**config.mk**
```make
export PLATFORM = ihp-sg13g2
export DESIGN_NAME = cpu_datapath_flat
export DESIGN_NICKNAME = d
export VERILOG_FILES = /design/src/rtl/cpu_pkg.sv /design/src/rtl/cpu_datapath_if.sv /design/src/rtl/cpu_alu.sv /design/src/rtl/cpu_datapath.sv /design/src/flat_wrapper.sv
export SDC_FILE = /design/constraint.sdc
export NUM_CORES = 1
export LEC_CHECK = 0
export ABC_AREA = 1
export BUFFER_PORTS_ARGS = -buffer_cell sg13g2_buf_2
export CAP_MARGIN = 20
export CORE_ASPECT_RATIO = 0.9
export CORE_UTILIZATION = 48
export DETAILED_ROUTE_END_ITERATION = 10
export GPL_ROUTABILITY_DRIVEN = 0
export PLACE_DENSITY_LB_ADDON = 0.08
export SETUP_SLACK_MARGIN = 0.02
export SKIP_CTS_REPAIR_TIMING = 1
export SLEW_MARGIN = 0
export SYNTH_ARGS = -nofsm -noshare
export SYNTH_HDL_FRONTEND = slang
export SYNTH_SLANG_ARGS = --single-unit
```
**constraint.sdc**
```tcl
create_clock -name clock -period 4 [get_ports clock]
set_input_delay 0.4 -clock clock [delete_from_list [all_inputs] [get_ports clock]]
set_output_delay 0.4 -clock clock [all_outputs]
set_load 0.05 [all_outputs]
```
**src/rtl/cpu_pkg.sv**
```systemverilog
// Shared types and defaults for the accumulator datapath.
// Build with CPU_DATAPATH_ROTATE_EN to enable the ALU rotate/swap modes.
package cpu_pkg;

   localparam int DEF_DATA_WIDTH    = 8;
   localparam int DEF_RF_ADDR_WIDTH = 3;

   typedef enum logic [1:0] {
      SEL_IMM = 2'b00,
      SEL_RF  = 2'b01,
      SEL_ALU = 2'b10,
      SEL_IN  = 2'b11
   } acc_sel_e;

   typedef enum logic [1:0] {
      ROT_NONE  = 2'b00,
      ROT_LEFT  = 2'b01,
      ROT_RIGHT = 2'b10,
      ROT_SWAP  = 2'b11
   } rot_e;

   typedef enum logic {
      ALU_ADD = 1'b0,
      ALU_SUB = 1'b1
   } alu_op_e;

endpackage

```
**src/rtl/cpu_datapath_if.sv**
```systemverilog
// Control strobes in and data/flags out between control_unit and datapath.
// master = control side, slave = datapath side.
interface cpu_datapath_if
   import cpu_pkg::*;
#(
   parameter int DATA_WIDTH    = DEF_DATA_WIDTH,
   parameter int RF_ADDR_WIDTH = DEF_RF_ADDR_WIDTH
);

   logic [DATA_WIDTH-1:0]    imm_data;
   logic [DATA_WIDTH-1:0]    data_in;
   logic [1:0]               mux_select;
   logic                     acc_enable;
   logic                     rf_write;
   logic [RF_ADDR_WIDTH-1:0] rf_address;
   logic                     alu_select;
   logic [1:0]               alu_rotate;
   logic                     output_enable;
   logic [DATA_WIDTH-1:0]    acc_out;
   logic [DATA_WIDTH-1:0]    out_data;
   logic                     out_valid;
   logic                     positive_flag;
   logic                     zero_flag;

   modport master (
      output imm_data, data_in, mux_select, acc_enable, rf_write,
      output rf_address, alu_select, alu_rotate, output_enable,
      input  acc_out, out_data, out_valid, positive_flag, zero_flag
   );

   modport slave (
      input  imm_data, data_in, mux_select, acc_enable, rf_write,
      input  rf_address, alu_select, alu_rotate, output_enable,
      output acc_out, out_data, out_valid, positive_flag, zero_flag
   );

endinterface

```
**src/rtl/cpu_alu.sv**
```systemverilog
// Combinational add/subtract ALU; rotate and nibble-swap modes exist only
// when CPU_DATAPATH_ROTATE_EN is defined.
module cpu_alu
   import cpu_pkg::*;
#(
   parameter int DATA_WIDTH = DEF_DATA_WIDTH
) (
   input  logic [DATA_WIDTH-1:0] acc,
   input  logic [DATA_WIDTH-1:0] operand,
   input  logic                  alu_select,
   input  logic [1:0]            alu_rotate,
   output logic [DATA_WIDTH-1:0] result
);

   localparam int HALF = DATA_WIDTH / 2;

   logic [DATA_WIDTH-1:0] arith;

   assign arith = (alu_select == ALU_SUB) ? acc - operand
                                          : acc + operand;

`ifdef CPU_DATAPATH_ROTATE_EN
   always_comb begin
      result = arith;
      unique case (alu_rotate)
         ROT_NONE:  result = arith;
         ROT_LEFT:  result = {acc[DATA_WIDTH-2:0], acc[DATA_WIDTH-1]};
         ROT_RIGHT: result = {acc[0], acc[DATA_WIDTH-1:1]};
         ROT_SWAP:  result = {acc[HALF-1:0], acc[DATA_WIDTH-1:HALF]};
         default:   result = arith;
      endcase
   end
`else
   logic unused_rotate;

   assign unused_rotate = ^alu_rotate;
   assign result        = arith;
`endif

endmodule

```
**src/rtl/cpu_datapath.sv**
```systemverilog
// Accumulator datapath: accumulator, 8-entry register file, output latch.
// CPU_DATAPATH_ROTATE_EN enables the ALU rotate modes (see cpu_alu).
module cpu_datapath
   import cpu_pkg::*;
#(
   parameter int DATA_WIDTH    = DEF_DATA_WIDTH,
   parameter int RF_ADDR_WIDTH = DEF_RF_ADDR_WIDTH
) (
   input logic            clock,
   input logic            reset,
   cpu_datapath_if.slave  bus
);

   localparam int DEPTH = 2 ** RF_ADDR_WIDTH;

   logic [DATA_WIDTH-1:0] acc;
   logic [DATA_WIDTH-1:0] rf [DEPTH];
   logic [DATA_WIDTH-1:0] rf_rd;
   logic [DATA_WIDTH-1:0] alu_res;
   logic [DATA_WIDTH-1:0] acc_next;
   logic [DATA_WIDTH-1:0] out_q;
   logic                  valid_q;

   assign rf_rd = rf[bus.rf_address];

   cpu_alu #(
      .DATA_WIDTH (DATA_WIDTH)
   ) u_alu (
      .acc        (acc),
      .operand    (rf_rd),
      .alu_select (bus.alu_select),
      .alu_rotate (bus.alu_rotate),
      .result     (alu_res)
   );

   always_comb begin
      acc_next = acc;
      unique case (bus.mux_select)
         SEL_IMM: acc_next = bus.imm_data;
         SEL_RF:  acc_next = rf_rd;
         SEL_ALU: acc_next = alu_res;
         SEL_IN:  acc_next = bus.data_in;
         default: acc_next = acc;
      endcase
   end

   // All writes sample the pre-edge accumulator and rf contents.
   always_ff @(posedge clock or negedge reset) begin
      if (!reset) begin
         acc     <= '0;
         out_q   <= '0;
         valid_q <= 1'b0;
         for (int i = 0; i < DEPTH; i++) begin
            rf[i] <= '0;
         end
      end else begin
         if (bus.acc_enable) begin
            acc <= acc_next;
         end
         if (bus.rf_write) begin
            rf[bus.rf_address] <= acc;
         end
         if (bus.output_enable) begin
            out_q <= acc;
         end
         valid_q <= bus.output_enable;
      end
   end

   assign bus.acc_out       = acc;
   assign bus.out_data      = out_q;
   assign bus.out_valid     = valid_q;
   assign bus.zero_flag     = (acc == '0);
   assign bus.positive_flag = !acc[DATA_WIDTH-1] && (acc != '0);

endmodule

```
**src/flat_wrapper.sv**
```systemverilog
// flat-port wrapper written by rule: the top's interface ports become plain ports
module cpu_datapath_flat import cpu_pkg::*;
#(
   parameter int DATA_WIDTH    = DEF_DATA_WIDTH,
   parameter int RF_ADDR_WIDTH = DEF_RF_ADDR_WIDTH
)
  (clock, reset, bus_imm_data, bus_data_in, bus_mux_select, bus_acc_enable, bus_rf_write, bus_rf_address, bus_alu_select, bus_alu_rotate, bus_output_enable, bus_acc_out, bus_out_data, bus_out_valid, bus_positive_flag, bus_zero_flag);
  cpu_datapath_if #(.DATA_WIDTH(DATA_WIDTH), .RF_ADDR_WIDTH(RF_ADDR_WIDTH)) bus_i ();
  input logic clock;
  input logic reset;
  input wire logic [$bits(bus_i.imm_data)-1:0] bus_imm_data;
  input wire logic [$bits(bus_i.data_in)-1:0] bus_data_in;
  input wire logic [$bits(bus_i.mux_select)-1:0] bus_mux_select;
  input wire logic [$bits(bus_i.acc_enable)-1:0] bus_acc_enable;
  input wire logic [$bits(bus_i.rf_write)-1:0] bus_rf_write;
  input wire logic [$bits(bus_i.rf_address)-1:0] bus_rf_address;
  input wire logic [$bits(bus_i.alu_select)-1:0] bus_alu_select;
  input wire logic [$bits(bus_i.alu_rotate)-1:0] bus_alu_rotate;
  input wire logic [$bits(bus_i.output_enable)-1:0] bus_output_enable;
  output wire logic [$bits(bus_i.acc_out)-1:0] bus_acc_out;
  output wire logic [$bits(bus_i.out_data)-1:0] bus_out_data;
  output wire logic [$bits(bus_i.out_valid)-1:0] bus_out_valid;
  output wire logic [$bits(bus_i.positive_flag)-1:0] bus_positive_flag;
  output wire logic [$bits(bus_i.zero_flag)-1:0] bus_zero_flag;
  assign bus_i.imm_data = bus_imm_data;
  assign bus_i.data_in = bus_data_in;
  assign bus_i.mux_select = bus_mux_select;
  assign bus_i.acc_enable = bus_acc_enable;
  assign bus_i.rf_write = bus_rf_write;
  assign bus_i.rf_address = bus_rf_address;
  assign bus_i.alu_select = bus_alu_select;
  assign bus_i.alu_rotate = bus_alu_rotate;
  assign bus_i.output_enable = bus_output_enable;
  assign bus_acc_out = bus_i.acc_out;
  assign bus_out_data = bus_i.out_data;
  assign bus_out_valid = bus_i.out_valid;
  assign bus_positive_flag = bus_i.positive_flag;
  assign bus_zero_flag = bus_i.zero_flag;
  cpu_datapath #(.DATA_WIDTH(DATA_WIDTH), .RF_ADDR_WIDTH(RF_ADDR_WIDTH)) u_core (.clock(clock), .reset(reset), .bus(bus_i));
endmodule
```
==> results of run 1 <==
-- logic make-up after synthesis --
kind of cell | Yosys count | synth area share, %
flip-flops | 81 | 52.2
multiplexers | 1 | 0.239
XOR/XNOR | 11 | 2.10
AO/OA/AOI/OAI | 135 | 17.5
buffers and inverters | 55 | 6.54
AND/OR/NAND/NOR | 201 | 21.4
-- layout make-up --
class / count / area share, %
inverters: 31 / 2.21
repair buffers: 95 / 9.03
clock inverters: 15 / 0.956
multi-input cells: 348 / 36.8
clock buffers: 17 / 4.59
flip-flops and latches: 81 / 46.5
-- placed cells by master, fill, tap and decap left out --
cell type / instances
buf_1: 50
xor2_1: 1
nor2_1: 42
a21oi_1: 39
a21oi_2: 2
dfrbpq_1: 81
inv_2: 4
nand2b_2: 1
nand4_1: 4
buf_4: 1
o21ai_1: 64
nand2_1: 98
a22oi_1: 16
a221oi_1: 9
buf_8: 16
buf_2: 45
inv_8: 1
mux2_1: 1
nor2_2: 7
nand2b_1: 3
nor2b_2: 2
nor3_1: 3
inv_1: 41
xnor2_1: 10
a21o_1: 5
nor4_1: 1
nand3_1: 17
nor2b_1: 9
nand2_2: 14
-- routing by layer --
metal | vias up | GRT usage, %
Metal3 | 71 | 13.5
Metal4 | 0 | 0.0713
Metal5 | - | 0
Metal1 | 1884 | -
Metal2 | 1732 | 20.7
-- worst max-delay path, delay by kind of cell --
kind	cells	cell delay, ps
XOR/XNOR	2	250
AO/OA/AOI/OAI	1	70
buffers and inverters	5	650
AND/OR/NAND/NOR	17	1100
-- worst max-delay path by stage --
stage                                       end  cells after the start
after floorplan           u_core.bus.acc_out[7]                     22
after detailed placement  u_core.bus.acc_out[7]                     23
after global placement    u_core.bus.acc_out[7]                     22
final                     u_core.bus.acc_out[7]                     25
after CTS                 u_core.bus.acc_out[7]                     25
after global routing      u_core.bus.acc_out[7]                     23
-- flip-flops by register name (all words and copies together), names as in the netlist --
name,cells
u_core.bus.acc_out,8
u_core.bus.out_data,8
u_core.bus.out_valid,1
u_core.rf,64
-- Yosys cell counts (3+ instances only) --
library cell	count	area [µm²]
nand4_1	4	43.5
a221oi_1	9	131
a21oi_1	39	354
nand2b_1	3	27.2
nor2_1	42	305
a22oi_1	16	174
nand3_1	17	154
dfrbpq_1	81	3970
nand2_1	98	711
nand2_2	14	152
nor3_1	3	27.2
nor2_2	7	76.2
nor2b_1	9	81.6
a21o_1	5	63.5
buf_1	17	123
inv_2	4	29.0
o21ai_1	64	581
xnor2_1	10	145
inv_1	26	142
buf_8	3	70.8
-- through the flow --
step,area [µm²],util (%)
after detailed placement,8070,52.2
final,8540,55.2
after CTS,8540,55.2
after global placement,8070,52.2
after global routing,8540,55.2
after floorplan,7600,-
-- power by group through the flow --
| stage | registers (mW) | logic [mW] | clock network, mW |
|---|---|---|---|
| finish | 1.39 | 0.442 | 0.543 |
| global route | 1.41 | 0.496 | 0.583 |
| CTS | 1.39 | 0.445 | 0.550 |
| detailed placement | 1.40 | 0.442 | 0 |
| global placement | 1.40 | 0.433 | 0 |
| floorplan | 1.43 | 0.275 | 0 |
==> reports/qor.csv, run 1 <==
metric,value,unit
I/O Buffers,45,
Synth Net Count,513,
setup tns final,0,ps
CP endpoint kind,flop,
clk slew on worst S/H paths,40,ps
top_reg_cell synth,dfrbpq_1,
clk_skew,4.30,ps
DRC Markers,0,
min-delay src,bus_output_enable,
initial antenna violation count,0,
Crit path required time,4210,ps
VDD IR-drop max,0.00469,V
Critical Path Fanout Max,8,
Netlist Area Pre-Place,7600,µm²
outcome,"complete, but fails checks",
Place WS,1390,ps
static leakage,472,nW
Metal3 WL,7050,µm
critical path's slowest cell,buf_1,
fmax,442,MHz
cell mode on critical path,nand2_2,
die area,25900,µm²
FF-to-FF path depth,21,
Final Hold Viols,0,
hold depth,2,
max_slew headroom,85.8,%
net count of the finished layout,603,
Root Buffer,buf_4,
RSZ-0062 raised after global routing,no,
Final Cycle Share,56.6,%
Global Route Usage Sum,8.35,%
Max-Cap Viols,0,
share of cells above drive strength 1,15.8,%
Hold Path Sink,u_core.bus.out_data[3],
CP Launch Point,bus_rf_address[0],
count of different cell masters after synthesis,30,
Vias,3687,
sequential share of power,58.6,%
Clock Latency Late Sink,330,ps
Detail Route Antenna Nets,0,
sequential area share after synthesis,52.2,%
CP peak stage delay,250,ps
DP Wirelength,11600,µm
starting density of the core,49.2,%
CTS tree,built,
WHS,241,ps
Metal4 WL,413,µm
Clock Path Buffers,2,
r2r endpoint,u_core.bus.acc_out[7],
clock power share,22.9,%
WS Path Type,in2reg,
Final setup viols,0,
Ant. Diodes,0,
crit path launch type,primary input,
Synth warnings,1,
Syn Area/Cell,15.7,µm²
tapcell count,0,
switching part of the total,24.5,%
failing checks,fanout limit,
wire per inst,26.0,µm
Total Wirelength,15200,µm
Mapped Cells,484,
register-to-register setup slack,2130,ps
placed cells,555,
FF/Latch Area,3970,µm²
number of global-route vias before repair,3850,
area of the multi-input gates,3140,µm²
combinational share of power,18.6,%
worst min path class,in2reg,
top routing layer in use,Metal4,
Metal2 wire length,7780,µm
internal cell power,1.79,mW
fin cells,587,
First DRT Iteration DRCs,182,
DIE HEIGHT,154,µm
PnR worst setup slack,1740,ps
PD cells,278,nW/µm²
Worst Path Arrival,2480,ps
floorplan row count,31,
Area Growth Syn to Fin,12.3,%
Max Transition Viols Final,0,
vias per std cell,6.28,
core footprint,15500,µm²
CTS Sinks,81,
Die W,168,µm
num ports,48,
grt ovf,0,
global-route wire length before repair,24700,µm
htree depth,4,
CTS Buf Count,17,
pins over their fanout limit,1,
fill count,894,
1st-pass router iterations,4,
Reg2Reg Launch Point,u_core.rf[25],
Tightest Pin Transition,357,ps
Synth Register Bits,81,
crit path time final,2260,ps
pin count of the biggest net entering global routing,17,
switching power,0.583,mW
total power draw,2.38,mW
Power figures use the tool's default switching activity.
==> run 2, diff against run 1 <==
==> constraint.sdc (replaced) <==
create_clock -name clock -period 2.37 [get_ports clock]
set_input_delay 0.237 -clock clock [delete_from_list [all_inputs] [get_ports clock]]
set_output_delay 0.237 -clock clock [all_outputs]
set_load 0.05 [all_outputs]
==> reports/qor.csv, run 2 (synthesis results as in run 1) <==
metric,value,unit,change
Top reg by flops,u_core.rf,,
"most common cell after layout, fill and taps aside",nand2_1,,
fill count,889,,-0.56%
WS Path Type,reg2reg,,
VDD IR-drop max,0.00519,V,+11%
pin count of the biggest net entering global routing,17,,unchanged
First DRT Iteration DRCs,162,,-11%
net count of the finished layout,602,,-0.17%
num ports,48,,unchanged
CP endpoint kind,flop,,
Max Transition Viols Final,0,,unchanged
tapcell count,0,,unchanged
Clock Path Buffers,2,,unchanged
min-delay src,bus_output_enable,,
Final setup viols,0,,unchanged
Final Cycle Share,80.2,%,
Max-Cap Viols,0,,unchanged
PD cells,470,nW/µm²,+69%
Critical Path Fanout Max,3,,-5
clk_skew,3.20,ps,-1.10 ps
Final Hold Viols,0,,unchanged
Ant. Diodes,0,,unchanged
share of cells above drive strength 1,16.2,%,+0.37 points
CTS tree,built,,
outcome,"complete, but fails checks",,
grt ovf,0,,unchanged
worst min path class,in2reg,,
CP peak stage delay,180,ps,-70 ps
CTS Buf Count,17,,unchanged
I/O Buffers,45,,unchanged
max_slew headroom,87.9,%,+2.2 points
Area Growth Syn to Fin,12.3,%,about the same
CTS Sinks,81,,unchanged
Place WS,208,ps,-1190 ps
DIE HEIGHT,154,µm,unchanged
crit path launch type,flop,,
Reg2Reg Launch Point,u_core.rf[25],,
CP Launch Point,u_core.rf[25],,
static leakage,474,nW,+0.43%
starting density of the core,49.2,%,unchanged
critical path's slowest cell,dfrbpq_1,,
"commonest cells after routing, fill and taps aside","nand2_1 (98), dfrbpq_1 (81), o21ai_1 (64)",,
number of global-route vias before repair,3826,,-0.62%
Detail Route Antenna Nets,0,,unchanged
global-route wire length before repair,24500,µm,-0.93%
Worst Path Arrival,2110,ps,-370 ps
"Cell Chain, Critical Path",nand2b_1 > nand3_1 > nor2b_1 > nand2_1 > inv_1 > nand2b_2 > nand2_2 > nand2_2 > xnor2_1 > xnor2_1 > nand2_1 > nand2_2 > nand2_1 > nand2_2 > nand2_2 > nand2_2 > nand2_2 > nand2_1 > nand2_1 > nand3_1 > a21oi_1,,
"CP delay by family, top",simple AND/OR/NAND/NOR gates,,
Total Wirelength,15400,µm,+0.77%
pins over their fanout limit,1,,unchanged
RSZ-0062 raised after global routing,no,,
htree depth,4,,unchanged
CP Buf/Inv Count,1,,-4
fmax,526,MHz,
core footprint,15500,µm²,unchanged
DP Wirelength,11700,µm,+0.76%
max reg flops,64,,unchanged
Die W,168,µm,unchanged
initial antenna violation count,0,,unchanged
PnR worst setup slack,469,ps,-1270 ps
Vias,3683,,-0.11%
Global Route Usage Sum,8.28,%,-0.077 points
Crit path required time,2580,ps,-1630 ps
Tightest Pin Transition,303,ps,-54.0 ps
floorplan row count,31,,unchanged
WHS,81.8,ps,-159 ps
DRC Markers,0,,unchanged
crit path time final,1900,ps,
1st-pass router iterations,4,,unchanged
clk slew on worst S/H paths,40,ps,about the same
setup tns final,0,ps,unchanged
wire per inst,26.2,µm,+0.94%
die area,25900,µm²,unchanged
Root Buffer,buf_4,,
cell mode on critical path,nand2_2,,
failing checks,fanout limit,,
Clock Latency Late Sink,330,ps,about the same
vias per std cell,6.28,,about the same
run 2: layout make-up:
cell class | count | area [µm²] | share of cell area [%]
inverter | 31 | 189 | 2.21
clock buffer | 17 | 392 | 4.59
multi-input combinational | 348 | 3140 | 36.8
clock inverter | 15 | 81.6 | 0.956
timing repair buffer | 94 | 767 | 8.99
sequential | 81 | 3970 | 46.5
run 2: layer usage:
metal   global-route usage [%]  wire length [µm]  vias to the layer above
Metal5                       0                 3                        -
Metal4                       0               361                        2
Metal3                    13.2              6880                       59
Metal2                    20.8              8120                     1739
Metal1                       -                 -                     1883
run 2: power breakdown:
part           internal (mW)  switching (mW)  total, mW
clock                  0.528           0.383      0.911
combinational          0.258           0.493      0.751
sequential              2.24           0.110       2.35
total                   3.03           0.985       4.01
run 2: worst paths after layout:
kind,endpoint,slack [ps],depth (start not counted)
max in group asynchronous,u_core.rf[42],1560,4
worst min register to register,u_core.rf[17],290,2
min in group asynchronous,u_core.rf[4],330,2
worst max register to register,u_core.bus.acc_out[7],470,21
worst min-delay path,u_core.bus.out_data[3],80,2
worst max-delay path,u_core.bus.acc_out[7],470,21
run 2: per-stage QoR:
| step | cell area, µm² | utilization, % | total power [mW] | cells |
|---|---|---|---|---|
| 2_1_floorplan | 7600 | - | 2.89 | 484 |
| 3_3_place_gp | 8060 | 52.1 | 3.09 | 554 |
| 3_5_place_dp | 8060 | 52.1 | 3.11 | 554 |
| 4_1_cts | 8540 | 55.2 | 4.03 | 586 |
| 5_1_grt | 8540 | 55.2 | 4.19 | 586 |
| 6_report | 8540 | 55.2 | 4.01 | 586 |
==> run 3, diff against run 2 <==
==> constraint.sdc (replaced) <==
create_clock -name clock -period 1.82 [get_ports clock]
set_input_delay 0.182 -clock clock [delete_from_list [all_inputs] [get_ports clock]]
set_output_delay 0.182 -clock clock [all_outputs]
set_load 0.05 [all_outputs]
==> reports/qor.csv, run 3 (synthesis results as in run 1) <==
metric,value,unit,change
crit path time final,1780,ps,-117 ps
placed cells,603,,+8.8%
WS Path Type,reg2reg,,
Final setup viols,0,,unchanged
total power draw,5.44,mW,+35%
DP Wirelength,12200,µm,+4.3%
PnR worst setup slack,36.4,ps,-433 ps
worst min path class,in2async,,
VDD IR-drop max,0.00534,V,+2.9%
Clock Path Buffers,2,,unchanged
Vias,3872,,+5.1%
CTS Buf Count,17,,unchanged
number of global-route vias before repair,3908,,+2.1%
DIE HEIGHT,154,µm,unchanged
fin util,59.0,%,+3.8 points
Crit path required time,2030,ps,-550 ps
pin count of the biggest net entering global routing,17,,unchanged
die area,25900,µm²,unchanged
1st-pass router iterations,4,,unchanged
outcome,"complete, but fails checks",,
max reg flops,64,,unchanged
cell mode on critical path,nand2_2,,
clk_skew,3.99,ps,+0.795 ps
PD cells,595,nW/µm²,+27%
Tightest Pin Transition,300,ps,-3.11 ps
Final Cycle Share,98.0,%,+18 points
critical path's slowest cell,dfrbpq_2,,
"most common cell after layout, fill and taps aside",buf_1,,
failing checks,fanout limit,,
Max-Cap Viols,0,,unchanged
fin cells,652,,+11%
Clock Latency Late Sink,340,ps,about the same
wire per inst,24.8,µm,-5.5%
CP endpoint kind,flop,,
CP Buf/Inv Count,4,,+3
num ports,48,,unchanged
"CP delay by family, top",simple AND/OR/NAND/NOR gates,,
crit path launch type,flop,,
htree depth,4,,unchanged
CP peak stage delay,180,ps,about the same
Total Wirelength,16100,µm,+5.1%
fmax,561,MHz,+6.6%
vias per std cell,5.94,,-5.5%
CTS tree,built,,
First DRT Iteration DRCs,220,,+36%
grt ovf,0,,unchanged
tapcell count,0,,unchanged
core footprint,15500,µm²,unchanged
Top reg by flops,u_core.rf,,
net count of the finished layout,668,,+11%
initial antenna violation count,0,,unchanged
global-route wire length before repair,24900,µm,+2.0%
RSZ-0062 raised after global routing,yes,,
pins over their fanout limit,1,,unchanged
Die W,168,µm,unchanged
starting density of the core,49.2,%,unchanged
Detail Route Antenna Nets,0,,unchanged
"commonest cells after routing, fill and taps aside","buf_1 (103), nand2_1 (91), dfrbpq_1 (77)",,
Max Transition Viols Final,0,,unchanged
Place WS,-128,ps,-336 ps
share of cells above drive strength 1,18.6,%,+2.3 points
Ant. Diodes,0,,unchanged
I/O Buffers,45,,unchanged
Critical Path Fanout Max,2,,-1
Global Route Usage Sum,8.48,%,+0.20 points
max_slew headroom,88.0,%,+0.12 points
static leakage,440,nW,-7.2%
floorplan row count,31,,unchanged
CTS Sinks,81,,unchanged
DRC Markers,0,,unchanged
clk slew on worst S/H paths,40,ps,about the same
placed instance area,8440,µm²,+4.7%
Worst Path Arrival,1990,ps,-120 ps
"Cell Chain, Critical Path",nand2b_1 > nand3_1 > nor2b_2 > nand2_2 > inv_1 > buf_1 > nand2_2 > nand3_1 > a21oi_2 > o21ai_1 > nand2_1 > nand2_2 > nand2_2 > nand2_2 > nand2_2 > nand2_2 > buf_2 > buf_1 > o21ai_1 > a22oi_1,,
Area Growth Syn to Fin,20.1,%,
Root Buffer,buf_4,,
post-route cell area,9130,µm²,+7.0%
Final Hold Viols,0,,unchanged
==> run 3: cell count changes in the layout (fill, tap and decap cells not counted), sizes merged <==
cell	previous run	this run
buf	111	176
dlygate4sd3	0	1
==> run 3: routing by layer <==
layer   vias up  track usage (%)  routed length [µm]
Metal5        -                0                   0
Metal4        0           0.0535                 283
Metal1     2014                -                   -
Metal3       58             13.5                7040
Metal2     1800             21.3                8820
==> run 3: layout make-up <==
| cell class | instances | area (µm²) |
|---|---|---|
| clock buffer | 17 | 392 |
| fill | 881 | 6340 |
| inverter | 31 | 189 |
| clock inverter | 15 | 81.6 |
| sequential | 81 | 3980 |
| multi-input combinational | 348 | 3190 |
| timing repair buffer | 160 | 1300 |
==> run 3: final timing paths <==
kind,cells after the start,slack (ps),endpoint,start
worst max-delay path,20,40,u_core.bus.acc_out[6],u_core.rf[17]
worst min-delay path,1,40,u_core.bus.acc_out[6],reset
worst max register to register,20,40,u_core.bus.acc_out[6],u_core.rf[17]
worst min register to register,2,290,u_core.rf[10],u_core.rf[10]
max in group asynchronous,3,1210,u_core.rf[48],reset
min in group clock,3,50,u_core.bus.acc_out[7],bus_acc_enable
==> run 3: through the flow <==
| stage | hold WS, ps | setup TNS, ps |
|---|---|---|
| after CTS | 1.22 | 0 |
| after global placement | 278 | -166 |
| after floorplan | 214 | 0 |
| final | 36.5 | 0 |
| after detailed placement | 281 | -276 |
| after global routing | 15.5 | -469 |
==> run 3: power breakdown <==
group          internal, mW  total [mW]  switching, mW
Sequential             2.92        3.07          0.146
Combinational         0.460        1.17          0.713
Clock                 0.688        1.19          0.505
Total                  4.07        5.44           1.37
